`config.mk`:
```
export PLATFORM = ihp-sg13g2
export DESIGN_NAME = mem_access_stage
export DESIGN_NICKNAME = d
export VERILOG_FILES = /design/src/rtl/mem_access_stage.sv
export SDC_FILE = /design/constraint.sdc
export NUM_CORES = 1
export LEC_CHECK = 0
export BUFFER_PORTS_ARGS = -buffer_cell sg13g2_buf_2
export CAP_MARGIN = 20
export CORE_UTILIZATION = 58
export CTS_BUF_LIST = sg13g2_buf_8
export DETAILED_ROUTE_END_ITERATION = 8
export GPL_ROUTABILITY_DRIVEN = 0
export PLACE_DENSITY = 0.85
export RECOVER_POWER = 50
export SLEW_MARGIN = 20
export SYNTH_ARGS = -nofsm -noshare
export SYNTH_HDL_FRONTEND = slang
export SYNTH_SLANG_ARGS = --single-unit
```
`constraint.sdc`:
```
create_clock -name clk -period 3.6 [get_ports clk]
set_clock_uncertainty 0.15 [all_clocks]
set_input_delay 0.18 -clock clk [delete_from_list [all_inputs] [get_ports clk]]
set_output_delay 0.18 -clock clk [all_outputs]
set_load 0.05 [all_outputs]
```
`src/rtl/mem_access_stage.sv`:
```
// mem_access_stage: RV32I memory-access stage.
// Holds the EX/MEM pipeline register and runs the data-memory request/ready/rvalid
// handshake. Loads are size-aligned and extended; stores get byte-lane enables.
// Ports:
//   clk, rst                        clock, synchronous active-high reset
//   ex_*                            instruction from EX (held while mem_stall=1)
//   mem_stall                       upstream hold, high whenever an access is in flight
//   dmem_req/we/addr/wdata/be       data-memory request (held until dmem_ready)
//   dmem_ready/rdata/rvalid         data-memory accept and read return
//   wb_valid/rd/reg_write/data      registered write-back result to MEM/WB
//   access_err                      pulse with wb_valid on a misaligned or illegal access
module mem_access_stage #(
    parameter int unsigned ADDR_WIDTH     = 32,
    parameter int unsigned REG_ADDR_WIDTH = 5
) (
    input  logic                      clk,
    input  logic                      rst,
    input  logic                      ex_valid,
    input  logic [31:0]               ex_alu_result,
    input  logic [31:0]               ex_store_data,
    input  logic                      ex_mem_read,
    input  logic                      ex_mem_write,
    input  logic [2:0]                ex_funct3,
    input  logic [REG_ADDR_WIDTH-1:0] ex_rd,
    input  logic                      ex_reg_write,
    output logic                      mem_stall,
    output logic                      dmem_req,
    output logic                      dmem_we,
    output logic [ADDR_WIDTH-1:0]     dmem_addr,
    output logic [31:0]               dmem_wdata,
    output logic [3:0]                dmem_be,
    input  logic                      dmem_ready,
    input  logic [31:0]               dmem_rdata,
    input  logic                      dmem_rvalid,
    output logic                      wb_valid,
    output logic [REG_ADDR_WIDTH-1:0] wb_rd,
    output logic                      wb_reg_write,
    output logic [31:0]               wb_data,
    output logic                      access_err
);

    localparam int unsigned XLEN = 32;

    typedef enum logic [1:0] {
        IDLE       = 2'd0,
        ACCESS     = 2'd1,
        WAIT_RDATA = 2'd2
    } state_e;

    state_e                    state_q, state_d;
    logic                      req_q, req_d;
    logic                      we_q, we_d;
    logic [ADDR_WIDTH-1:0]     addr_q, addr_d;
    logic [3:0]                be_q, be_d;
    logic [XLEN-1:0]           wdata_q, wdata_d;
    logic [2:0]                f3_q, f3_d;
    logic [REG_ADDR_WIDTH-1:0] rd_q, rd_d;
    logic                      rw_q, rw_d;
    logic                      wb_valid_q, wb_valid_d;
    logic [REG_ADDR_WIDTH-1:0] wb_rd_q, wb_rd_d;
    logic                      wb_rw_q, wb_rw_d;
    logic [XLEN-1:0]           wb_data_q, wb_data_d;
    logic                      err_q, err_d;

    logic            is_mem;
    logic [1:0]      ex_off;
    logic            illegal;
    logic            misaligned;
    logic [3:0]      st_be;
    logic [XLEN-1:0] st_wdata;
    logic [XLEN-1:0] rdata_sh;
    logic [XLEN-1:0] ld_data;

    assign is_mem = ex_mem_read | ex_mem_write;
    assign ex_off = ex_alu_result[1:0];

    // Loads allow B/H/W and BU/HU; stores allow only B/H/W.
    assign illegal = ex_mem_read ? ((ex_funct3 == 3'b011) || (ex_funct3 == 3'b110) || (ex_funct3 == 3'b111))
                                 : (ex_funct3[2] || (ex_funct3[1:0] == 2'b11));
    assign misaligned = ((ex_funct3[1:0] == 2'b01) && ex_off[0]) ||
                        ((ex_funct3[1:0] == 2'b10) && (ex_off != 2'b00));

    // Store lanes: enables shifted to the byte offset, data replicated across lanes.
    always_comb begin
        st_be    = 4'b1111;
        st_wdata = ex_store_data;
        case (ex_funct3[1:0])
            2'b00: begin
                st_be    = 4'b0001 << ex_off;
                st_wdata = {4{ex_store_data[7:0]}};
            end
            2'b01: begin
                st_be    = 4'b0011 << ex_off;
                st_wdata = {2{ex_store_data[15:0]}};
            end
            default: begin
                st_be    = 4'b1111;
                st_wdata = ex_store_data;
            end
        endcase
    end

    // Load extract: bring the addressed byte/halfword down to bit 0, then extend.
    assign rdata_sh = dmem_rdata >> {addr_q[1:0], 3'b000};

    always_comb begin
        ld_data = dmem_rdata;
        case (f3_q)
            3'b000:  ld_data = {{24{rdata_sh[7]}}, rdata_sh[7:0]};
            3'b001:  ld_data = {{16{rdata_sh[15]}}, rdata_sh[15:0]};
            3'b100:  ld_data = {24'd0, rdata_sh[7:0]};
            3'b101:  ld_data = {16'd0, rdata_sh[15:0]};
            default: ld_data = dmem_rdata;
        endcase
    end

    // Next-state and next-output logic.
    always_comb begin
        state_d    = state_q;
        req_d      = req_q;
        we_d       = we_q;
        addr_d     = addr_q;
        be_d       = be_q;
        wdata_d    = wdata_q;
        f3_d       = f3_q;
        rd_d       = rd_q;
        rw_d       = rw_q;
        wb_valid_d = 1'b0;
        err_d      = 1'b0;
        wb_rd_d    = wb_rd_q;
        wb_rw_d    = wb_rw_q;
        wb_data_d  = wb_data_q;

        case (state_q)
            IDLE: begin
                if (ex_valid) begin
                    if (!is_mem) begin
                        wb_valid_d = 1'b1;
                        wb_data_d  = ex_alu_result;
                        wb_rd_d    = ex_rd;
                        wb_rw_d    = ex_reg_write;
                    end else if (illegal || misaligned) begin
                        wb_valid_d = 1'b1;
                        err_d      = 1'b1;
                        wb_rd_d    = ex_rd;
                        wb_rw_d    = 1'b0;
                    end else begin
                        state_d = ACCESS;
                        req_d   = 1'b1;
                        we_d    = ex_mem_write;
                        addr_d  = ADDR_WIDTH'(ex_alu_result);
                        f3_d    = ex_funct3;
                        rd_d    = ex_rd;
                        rw_d    = ex_reg_write;
                        be_d    = ex_mem_write ? st_be : 4'b1111;
                        wdata_d = ex_mem_write ? st_wdata : '0;
                    end
                end
            end
            ACCESS: begin
                if (dmem_ready) begin
                    req_d = 1'b0;
                    if (we_q) begin
                        state_d    = IDLE;
                        wb_valid_d = 1'b1;
                        wb_rd_d    = rd_q;
                        wb_rw_d    = 1'b0;
                    end else begin
                        state_d = WAIT_RDATA;
                    end
                end
            end
            WAIT_RDATA: begin
                if (dmem_rvalid) begin
                    state_d    = IDLE;
                    wb_valid_d = 1'b1;
                    wb_data_d  = ld_data;
                    wb_rd_d    = rd_q;
                    wb_rw_d    = rw_q;
                end
            end
            default: state_d = IDLE;
        endcase
    end

    // State and output registers; reset drops any outstanding request.
    always_ff @(posedge clk) begin
        if (rst) begin
            state_q    <= IDLE;
            req_q      <= 1'b0;
            we_q       <= 1'b0;
            addr_q     <= '0;
            be_q       <= '0;
            wdata_q    <= '0;
            f3_q       <= '0;
            rd_q       <= '0;
            rw_q       <= 1'b0;
            wb_valid_q <= 1'b0;
            wb_rd_q    <= '0;
            wb_rw_q    <= 1'b0;
            wb_data_q  <= '0;
            err_q      <= 1'b0;
        end else begin
            state_q    <= state_d;
            req_q      <= req_d;
            we_q       <= we_d;
            addr_q     <= addr_d;
            be_q       <= be_d;
            wdata_q    <= wdata_d;
            f3_q       <= f3_d;
            rd_q       <= rd_d;
            rw_q       <= rw_d;
            wb_valid_q <= wb_valid_d;
            wb_rd_q    <= wb_rd_d;
            wb_rw_q    <= wb_rw_d;
            wb_data_q  <= wb_data_d;
            err_q      <= err_d;
        end
    end

    assign mem_stall    = (state_q != IDLE);
    assign dmem_req     = req_q;
    assign dmem_we      = we_q;
    assign dmem_addr    = {addr_q[ADDR_WIDTH-1:2], 2'b00};
    assign dmem_wdata   = wdata_q;
    assign dmem_be      = be_q;
    assign wb_valid     = wb_valid_q;
    assign wb_rd        = wb_rd_q;
    assign wb_reg_write = wb_rw_q;
    assign wb_data      = wb_data_q;
    assign access_err   = err_q;

endmodule

```
# Yosys cells after proc, flatten, opt, wreduce, memory -nomap -nowiden
# Index checks and enable logic that the tools add are counted.
[totals]
ff_bits = 121
inputBits = 112
output_inout_bits = 111
elab_cells = 105
[op_classes]
n_eq_ne = 19
shifts = 3
mux = 43
bitwise_logic = 5
reduce_logical = 21
[ops]
columns = ["op", "n"]
rows = [
  ["two-way mux 32 bit", 4],
  ["one-hot mux 32 bit (2 select lines)", 2],
  ["one-hot mux 32 bit (4 select lines)", 1],
  [">> shifter 32 x 5 -> 16 bit", 1],
  ["two-way mux 5 bit", 6],
  ["two-way mux 1 bit", 17],
  ["one-hot mux 5 bit (3 select lines)", 1],
  ["!= test 2 bit, second input constant", 7],
  ["== test 3 bit, second input constant", 4],
  ["two-way mux 2 bit", 6],
  ["AND reduction 5 bit", 2],
  ["one-hot mux 4 bit (2 select lines)", 1],
  ["AND reduction 4 bit", 2],
  ["nonzero test 2 bit", 4],
  ["== test 2 bit, second input constant", 3],
  ["one-hot mux 1 bit (3 select lines)", 2],
  ["one-hot mux 2 bit (3 select lines)", 1],
  ["AND reduction 6 bit", 1],
  ["logical OR 1 bit", 5],
  ["== test 2 x 1 -> 1 bit, second input constant", 2],
  ["zero test 2 bit", 2],
  ["two-way mux 4 bit", 1],
  ["NOT 1 bit", 4],
  ["OR reduction 4 bit", 1],
  ["10 further kinds", 11],
]

# Logic depth before layout (Yosys ltp)
# Gate-level depths: netlist (run 1).
[depth]
ltp_word = 9
depth_mapped = 10
ltp_nobuf = 5

# Least setup slack after synthesis (run 1)
# Ideal clock, no wire load.
[synth_path]
path_kind = "register to register"
startpoint = "register addr_q[0]"
endpoint = "register wb_data_q[21], in the netlist wb_data[21]"
setup_ns = 0.133
arrival_ns = 1.092
required_time_ns = 3.317
slack_ns = 2.225
path_stages_with_launch = 8
path_buffers = 3
period_less_slack_ns = 1.375
cell_sequence = "dfrbpq_1 > buf_16 > mux4_1 > a21o_1 > buf_8 > nor3_2 > buf_8 > a221oi_1"
[synth_between]
elab_chain_cells = 4
[synth_rtl]
columns = ["item", "line_no", "rtl"]
rows = [
  ["start, declared", "53", "logic [ADDR_WIDTH-1:0] addr_q, addr_d;"],
  ["start signal, assigned", "207", "addr_q <= addr_d;"],
  [">> shifter 32 x 5 -> 16 bit", "104", "assign rdata_sh = dmem_rdata >> {addr_q[1:0], 3'b000};"],
  ["one-hot mux 32 bit (4 select lines)", "108", "case (f3_q)"],
  ["two-way mux 32 bit", "174", "if (dmem_rvalid) begin"],
  ["one-hot mux 32 bit (2 select lines)", "134", "case (state_q)"],
  ["end signal, assigned", "216", "wb_data_q <= wb_data_d;"],
  ["end, declared", "62", "logic [XLEN-1:0] wb_data_q, wb_data_d;"],
]
# No other way between the ends. The select of a mux whose other input is x is not followed.
# A chain may end at the register's enable or synchronous reset.

# Worst setup path after layout (run 1)
[layout_path]
startpoint = "input ex_alu_result[1]"
endpoint = "register addr_q[27]"
[layout_between]
elab_chain_cells = 6
[layout_rtl]
columns = ["item", "line_no", "rtl"]
rows = [
  ["start, declared", "19", "input logic [31:0] ex_alu_result,"],
  ["nonzero test 2 bit", "81", "((ex_funct3[1:0] == 2'b10) && (ex_off != 2'b00));"],
  ["logical AND 1 bit", "81", ""],
  ["logical OR 1 bit", "80", "assign misaligned = ((ex_funct3[1:0] == 2'b01) && ex_off[0]) ||"],
  ["logical OR 1 bit", "142", "end else if (illegal || misaligned) begin"],
  ["NOT 1 bit (no line)", "--", ""],
  ["AND reduction 4 bit (no line)", "--", ""],
]
# No other way between the ends.

==> flow_summary_export.csv, run 1 <==
group,metric,value,unit
timing,layout_min_cycle_time,2280,ps
critical_path,r2r_cells,9,
critical_path,path_cells,"dlygate4sd3_1 -> buf_1 -> nor4_1 -> nand2b_1 -> a21oi_1 -> buf_1 -> buf_1 -> buf_1 -> nand2_1 -> a21oi_1",
timing,period_share,0.632,
finish,syn2layout_area_growth,37.5,%
synthesis,synth-seq-area-share,0.488,
grt,grt_pass1_wl,51100,microns
timing,drv_fanout,1,
synthesis,synth_cells,785,
finish,fill_cells,849,
synthesis,synth_top_area_frac,0.488,
routing,first_iter_violations,618,
die,pin_count,223,
critical_path,crit_top_cell,"buf_1",
pwr,p_per_area,227,nW/um^2
pwr,power.leakage,330,nW
critical_path,cp-startpoint,"ex_alu_result[1]",
grt,grt_max_degree,17,
timing,hold_ws,17.5,ps
grt,antenna_found_initial,0,
critical_path,cp_slowest_cell,"dlygate4sd3_1",
worst_hold_path,hp-class,"in -> reg",
finish,drive_gt1_frac,0.130,
clock_tree,cts.sinks,121,
synthesis,netlist_area,12200,sq um
clock_tree,cts-root-buf,"buf_8",
clock_tree,clk_pin_slew,20,ps
grt,grt_overflow,0,
timing,finalSetupTns,0,ps
finish,multi_input_area,5120,sq um
finish,diodes,0,
timing,finalMaxSlewViolations,0,
critical_path,worst_setup_path_end_kind,"register",
die,rows,37,
clock_tree,cts_resized,0,
placed_design,port-buffer-count,220,
timing,rsz0062_at_grt,"no",
synthesis,synth-xor-area-share,0.00119,
critical_path,cp-start-kind,"input port",
routing,metal4WireLength,2030,microns
die,dieArea,32300,sq um
critical_path,max_stage_delay,360,ps
synthesis,ys_warn_count,1,
run,cap_violations,0,
critical_path,rrSetupSlack,1600,ps
synthesis,ys_seq_elements,121,
routing,finalWirelength,34300,microns
pwr,peakVddDrop,5.13,mV
die,initial_core_util,0.602,
clock_tree,clkLatencyLatePin,300,ps
grt,grt_usage,0.140,
synthesis,yosys.area_share.simple,0.211,
status,violations,"max-fanout violations",
timing,setup_violations,0,
routing,avgRoutedWirePerCell,27.9,microns
placed_design,place_hpwl,24300,microns
finish,seq_area,5930,sq um
critical_path,reg2reg_from,"state_q[1]$_SDFFE_PP0P_",
clock_tree,numCtsBuffers,49,
clock_tree,htreeDepth,5,
worst_hold_path,hp-start,"ex_store_data[24]",
worst_hold_path,hold_depth,5,
critical_path,worstPathRequired,3620,ps
synthesis,synth_compound_area_frac,0.180,
die,core_area,20200,sq um
routing,drtPass1Iterations,5,
synthesis,netlist_top_cells_area,"dfrbpq_1, nand2_1, a21oi_1",
finish,nets,1334,
routing,dr_total_vias,7279,
synthesis,synth_most_common_cell,"nand2_1",
routing,drcViolationCount,0,
routing,via_per_inst,5.93,
synthesis,synth_ff_type,"dfrbpq_1",
synthesis,synth_top_area_cell,"dfrbpq_1",
synthesis,syn_avg_cell_area,15.5,sq um
critical_path,path_class,"in -> reg",
timing,relSlewSlack,0.807,
timing,report.final.hold_viol_count,0,
synthesis,synthTopCellsByCount,"nand2_1, dfrbpq_1, a21oi_1",
clock_tree,cts_tree,"done",
grt,first_global_vias,7269,
synthesis,synth_comb_area_leader,"simple AND/OR/NAND/NOR gates",
status,status,"complete, but fails checks",
routing,metal2_length,17800,microns
synthesis,synth.area.mux_share,0.0300,
critical_path,critPathMaxFanout,8,
routing,dr_wl_metal3,14400,microns
synthesis,ys_types,32,
critical_path,arrival,2290,ps
timing,max_slew.worst_pin.slew,484,ps
clock_tree,cts.path.max_buffers,3,
timing,fmaxAchievable,439,MHz
die,chipHeight,180,microns
die,fp.dieW,180,microns
routing,ant_nets,0,
die,well_tap_count,0,
[stage by stage]
step | std cells | cell area (sq um) | power [mW] | util | setup slack, ps
detailed placement | 1102 | 14600 | 2.27 | 0.724 | 1580
finish | 1227 | 16700 | 3.80 | 0.828 | 1320
CTS | 1227 | 16900 | 3.79 | 0.838 | 1580
global placement | 1102 | 14600 | 2.27 | 0.724 | 1690
floorplan | 906 | 13000 | 2.16 | - | 2220
global route | 1227 | 16700 | 3.90 | 0.828 | 1150
[worst paths after layout]
kind / end
worst min register to register: wb_data[0]$_SDFFE_PP0P_
worst min-delay path: dmem_wdata[24]$_SDFFE_PP0P_
worst max register to register: wb_data[27]$_SDFFE_PP0P_
worst max-delay path: addr_q[27]$_SDFFE_PP0P_
[cell usage in the layout, fill, tap and decap left out, types with 4 or more instances in the layout]
cell | netlist | final
a21o_1 | 8 | 8
a21oi_1 | 87 | 87
a221oi_1 | 33 | 33
a22oi_1 | 31 | 31
and2_1 | 4 | 4
and3_1 | 8 | 8
buf_1 | 69 | 194
buf_2 | 21 | 109
buf_8 | 5 | 49
dfrbpq_1 | 121 | 121
dlygate4sd3_1 | 0 | 69
inv_1 | 13 | 20
mux2_1 | 18 | 18
nand2_1 | 152 | 152
nand2b_1 | 5 | 6
nand3_1 | 16 | 16
nand3b_1 | 10 | 10
nor2_1 | 57 | 57
nor2b_1 | 22 | 22
nor3_1 | 16 | 16
o21ai_1 | 53 | 53
or2_1 | 5 | 5
or3_1 | 11 | 11
tiehi | 1 | 121
[repair_timing]
item                                   CTS  global route
setup buffers                            0             0
hold buffers                            69             0
endpoints found under the hold margin   73             0
[critical path, delay by kind of cell]
family	cells	cell delay [ps]
buffers and inverters	5	1170
AND/OR/NAND/NOR	3	580
AO/OA/AOI/OAI	2	350
[cell families (layout without fill, tap and decap cells)]
kind of cell | after synthesis | after routing
muxes | 19 | 19
other | 2 | 123
buffers and inverters | 120 | 441
xor gates and xnor gates | 1 | 1
and+or+nand+nor | 310 | 310
DFF | 121 | 121
AOI/OAI and AO/OA | 212 | 212
[flip-flops by register name (all words and copies together), names as in the netlist, 2 cells and up]
signal	cells
rd_q	5
dmem_wdata	32
wb_data	32
dmem_be	4
addr_q	32
wb_rd	5
state_q	2
f3_q	3
[layout make-up]
type,count,share of cell area
multi-input cells,542,0.306
clock inverters,7,0.00228
flip-flops and latches,121,0.354
inverters,13,0.00423
clock buffers,49,0.0691
tie cells,123,0.0534
repair buffers,372,0.211
[metal layers]
layer | up-vias | share of wire | track usage
Metal1 | 3528 | - | -
Metal2 | 3423 | 0.52 | 0.363
Metal3 | 318 | 0.42 | 0.206
Metal4 | 10 | 0.059 | 0.00769
Metal5 | - | 0.0027 | 0.000891
[report_power, final]
part           internal [mW]  switching (mW)  total [mW]
Combinational          0.151           0.254       0.405
Clock                  0.999           0.485        1.48
Sequential              1.89          0.0188        1.91
Power figures use the tool's default switching activity.
==> run 2: changes to the inputs <==
- CORE_UTILIZATION: 58 -> 54
- PLACE_DENSITY: 0.85 -> 0.8
- clock period: 3.6 -> 2.1 ns (I/O delays scaled with it)
==> run 2 against run 1 <==
The flow still finishes with violations (max-fanout violations); sequential power increased by 71%; worst hold slack got worse by 14 ps; final area increased by 4.0%; flip-flop and latch count unchanged; critical path depth decreased by 1; largest cell class unchanged.
==> flow_summary_export.csv, run 2 (synthesis results as in run 1) <==
group,metric,value,unit
pwr,combPwrFrac,0.114,
pwr,pwr-share-clk,0.385,
finish,syn2layout_area_growth,43.0,%
routing,ant_nets,0,
timing,rsz0062_at_grt,"no",
die,initial_core_util,0.551,
finish,mostFrequentLayoutCells,"buf_1, nand2_1, dfrbpq_1, tiehi, buf_2",
routing,first_iter_violations,593,
clock_tree,htreeDepth,5,
status,violations,"max-fanout violations",
critical_path,path_class,"in -> reg",
grt,grt_usage,0.134,
clock_tree,numCtsBuffers,49,
timing,finalMaxSlewViolations,0,
pwr,power.leakage,422,nW
finish,final_area,17400,sq um
routing,avgRoutedWirePerCell,27.6,microns
routing,dr_total_vias,7391,
timing,fmaxAchievable,507,MHz
status,status,"complete, but fails checks",
pwr,p_total,6.52,mW
timing,period_share,0.939,
die,pin_count,223,
finish,nets,1381,
routing,finalWirelength,35200,microns
pwr,p_int,5.25,mW
timing,finalSetupTns,0,ps
pwr,p_seq_frac,0.501,
pwr,p_per_area,375,nW/um^2
critical_path,arrival,2000,ps
grt,first_global_vias,7177,
placed_design,port-buffer-count,220,
pwr,peakVddDrop,5.62,mV
critical_path,cp-start-kind,"input port",
clock_tree,cts.path.max_buffers,3,
die,dieArea,34200,sq um
finish,layout_commonest_cell,"buf_1",
routing,drtPass1Iterations,5,
die,core_area,22100,sq um
grt,grt_pass1_wl,51500,microns
grt,grt_overflow,0,
routing,drcViolationCount,0,
die,fp.dieW,185,microns
die,chipHeight,185,microns
finish,drive_gt1_frac,0.130,
pwr,p_sw_frac,0.196,
clock_tree,clk_pin_slew,20,ps
placed_design,placed_cell_area,14700,sq um
critical_path,worstPathRequired,2130,ps
clock_tree,clkLatencyLatePin,300,ps
timing,setup_violations,0,
grt,antenna_found_initial,0,
placed_design,place_hpwl,24600,microns
die,rows,39,
timing,report.final.hold_viol_count,0,
timing,layout_min_cycle_time,1970,ps
clock_tree,cts.sinks,121,
run,cap_violations,0,
finish,diodes,0,
routing,via_per_inst,5.80,
clock_tree,cts_tree,"done",
timing,drv_fanout,1,
timing,max_slew.worst_pin.slew,440,ps
die,well_tap_count,0,
worst_hold_path,hp-class,"in -> reg",
critical_path,critPathMaxFanout,8,
grt,grt_max_degree,17,
critical_path,worst_setup_path_end_kind,"register",
clock_tree,cts-root-buf,"buf_8",
timing,relSlewSlack,0.824,
pwr,switchingPower,1.28,mW
[run 2: changes by cell type in the layout (fill, tap and decap cells not counted), sizes merged]
| cell | delta |
|---|---|
| buf | +13 |
| dlygate4sd3 | +34 |
[run 2: cell type report]
class	instances	area [sq um]
clock inverters	7	38.1
multi-input cells	542	5130
fillers	939	4680
inverters	13	70.8
repair buffers	419	4180
clock buffers	49	1160
tie cells	123	893
flip-flops and latches	121	5930
[run 2: final timing paths]
path	start	endpoint	slack, ps	depth (start not counted)
setup / recovery	ex_mem_read	wb_data[24]$_SDFFE_PP0P_	130	9
hold / removal	ex_mem_write	access_err$_SDFF_PP0_	3	3
setup reg to reg	state_q[1]$_SDFFE_PP0P_	wb_data[24]$_SDFFE_PP0P_	200	8
hold reg to reg	rd_q[0]$_SDFFE_PP0P_	rd_q[0]$_SDFFE_PP0P_	140	2
[run 2: timing repair]
action	CTS	global route
setup buffers	0	5
resized for setup	0	2
setup endpoints to repair	0	1
hold buffers	102	1
hold endpoints to repair	115	1
[run 2: layer usage]
metal | vias to the layer above | global-route usage | wire [microns]
Metal3 | 354 | 0.199 | 14700
Metal5 | - | 0 | 14
Metal1 | 3630 | - | -
Metal4 | 2 | 0.00720 | 2380
Metal2 | 3405 | 0.346 | 18100
[run 2: metrics by stage]
stage | hold WS [ps] | cells | utilization | setup WS, ps
6_report | 3.30 | 1274 | 0.788 | 127
4_1_cts | 3.75 | 1268 | 0.795 | 2.72
3_5_place_dp | 95.0 | 1110 | 0.665 | 366
5_1_grt | 8.91 | 1274 | 0.788 | 46.5
3_3_place_gp | 93.4 | 1110 | 0.665 | 475
2_1_floorplan | 60.8 | 906 | - | 725
[run 2: worst max-delay path: stages]
cell and delay, ps:
dlygate4sd3_1 370, buf_2 90, nor2_2 120, a21o_1 160, nand2_1 190, nor3_2 230, buf_1 210, a221oi_1 110
dlygate4sd3_1 400
[run 2: power by group through the flow]
| stage | Clock [mW] | Combinational, mW | Sequential, mW |
|---|---|---|---|
| 2_1_floorplan | 0 | 0.322 | 3.37 |
| 3_3_place_gp | 0 | 0.604 | 3.29 |
| 3_5_place_dp | 0 | 0.613 | 3.29 |
| 4_1_cts | 2.52 | 0.733 | 3.27 |
| 5_1_grt | 2.64 | 0.792 | 3.27 |
| 6_report | 2.51 | 0.742 | 3.27 |
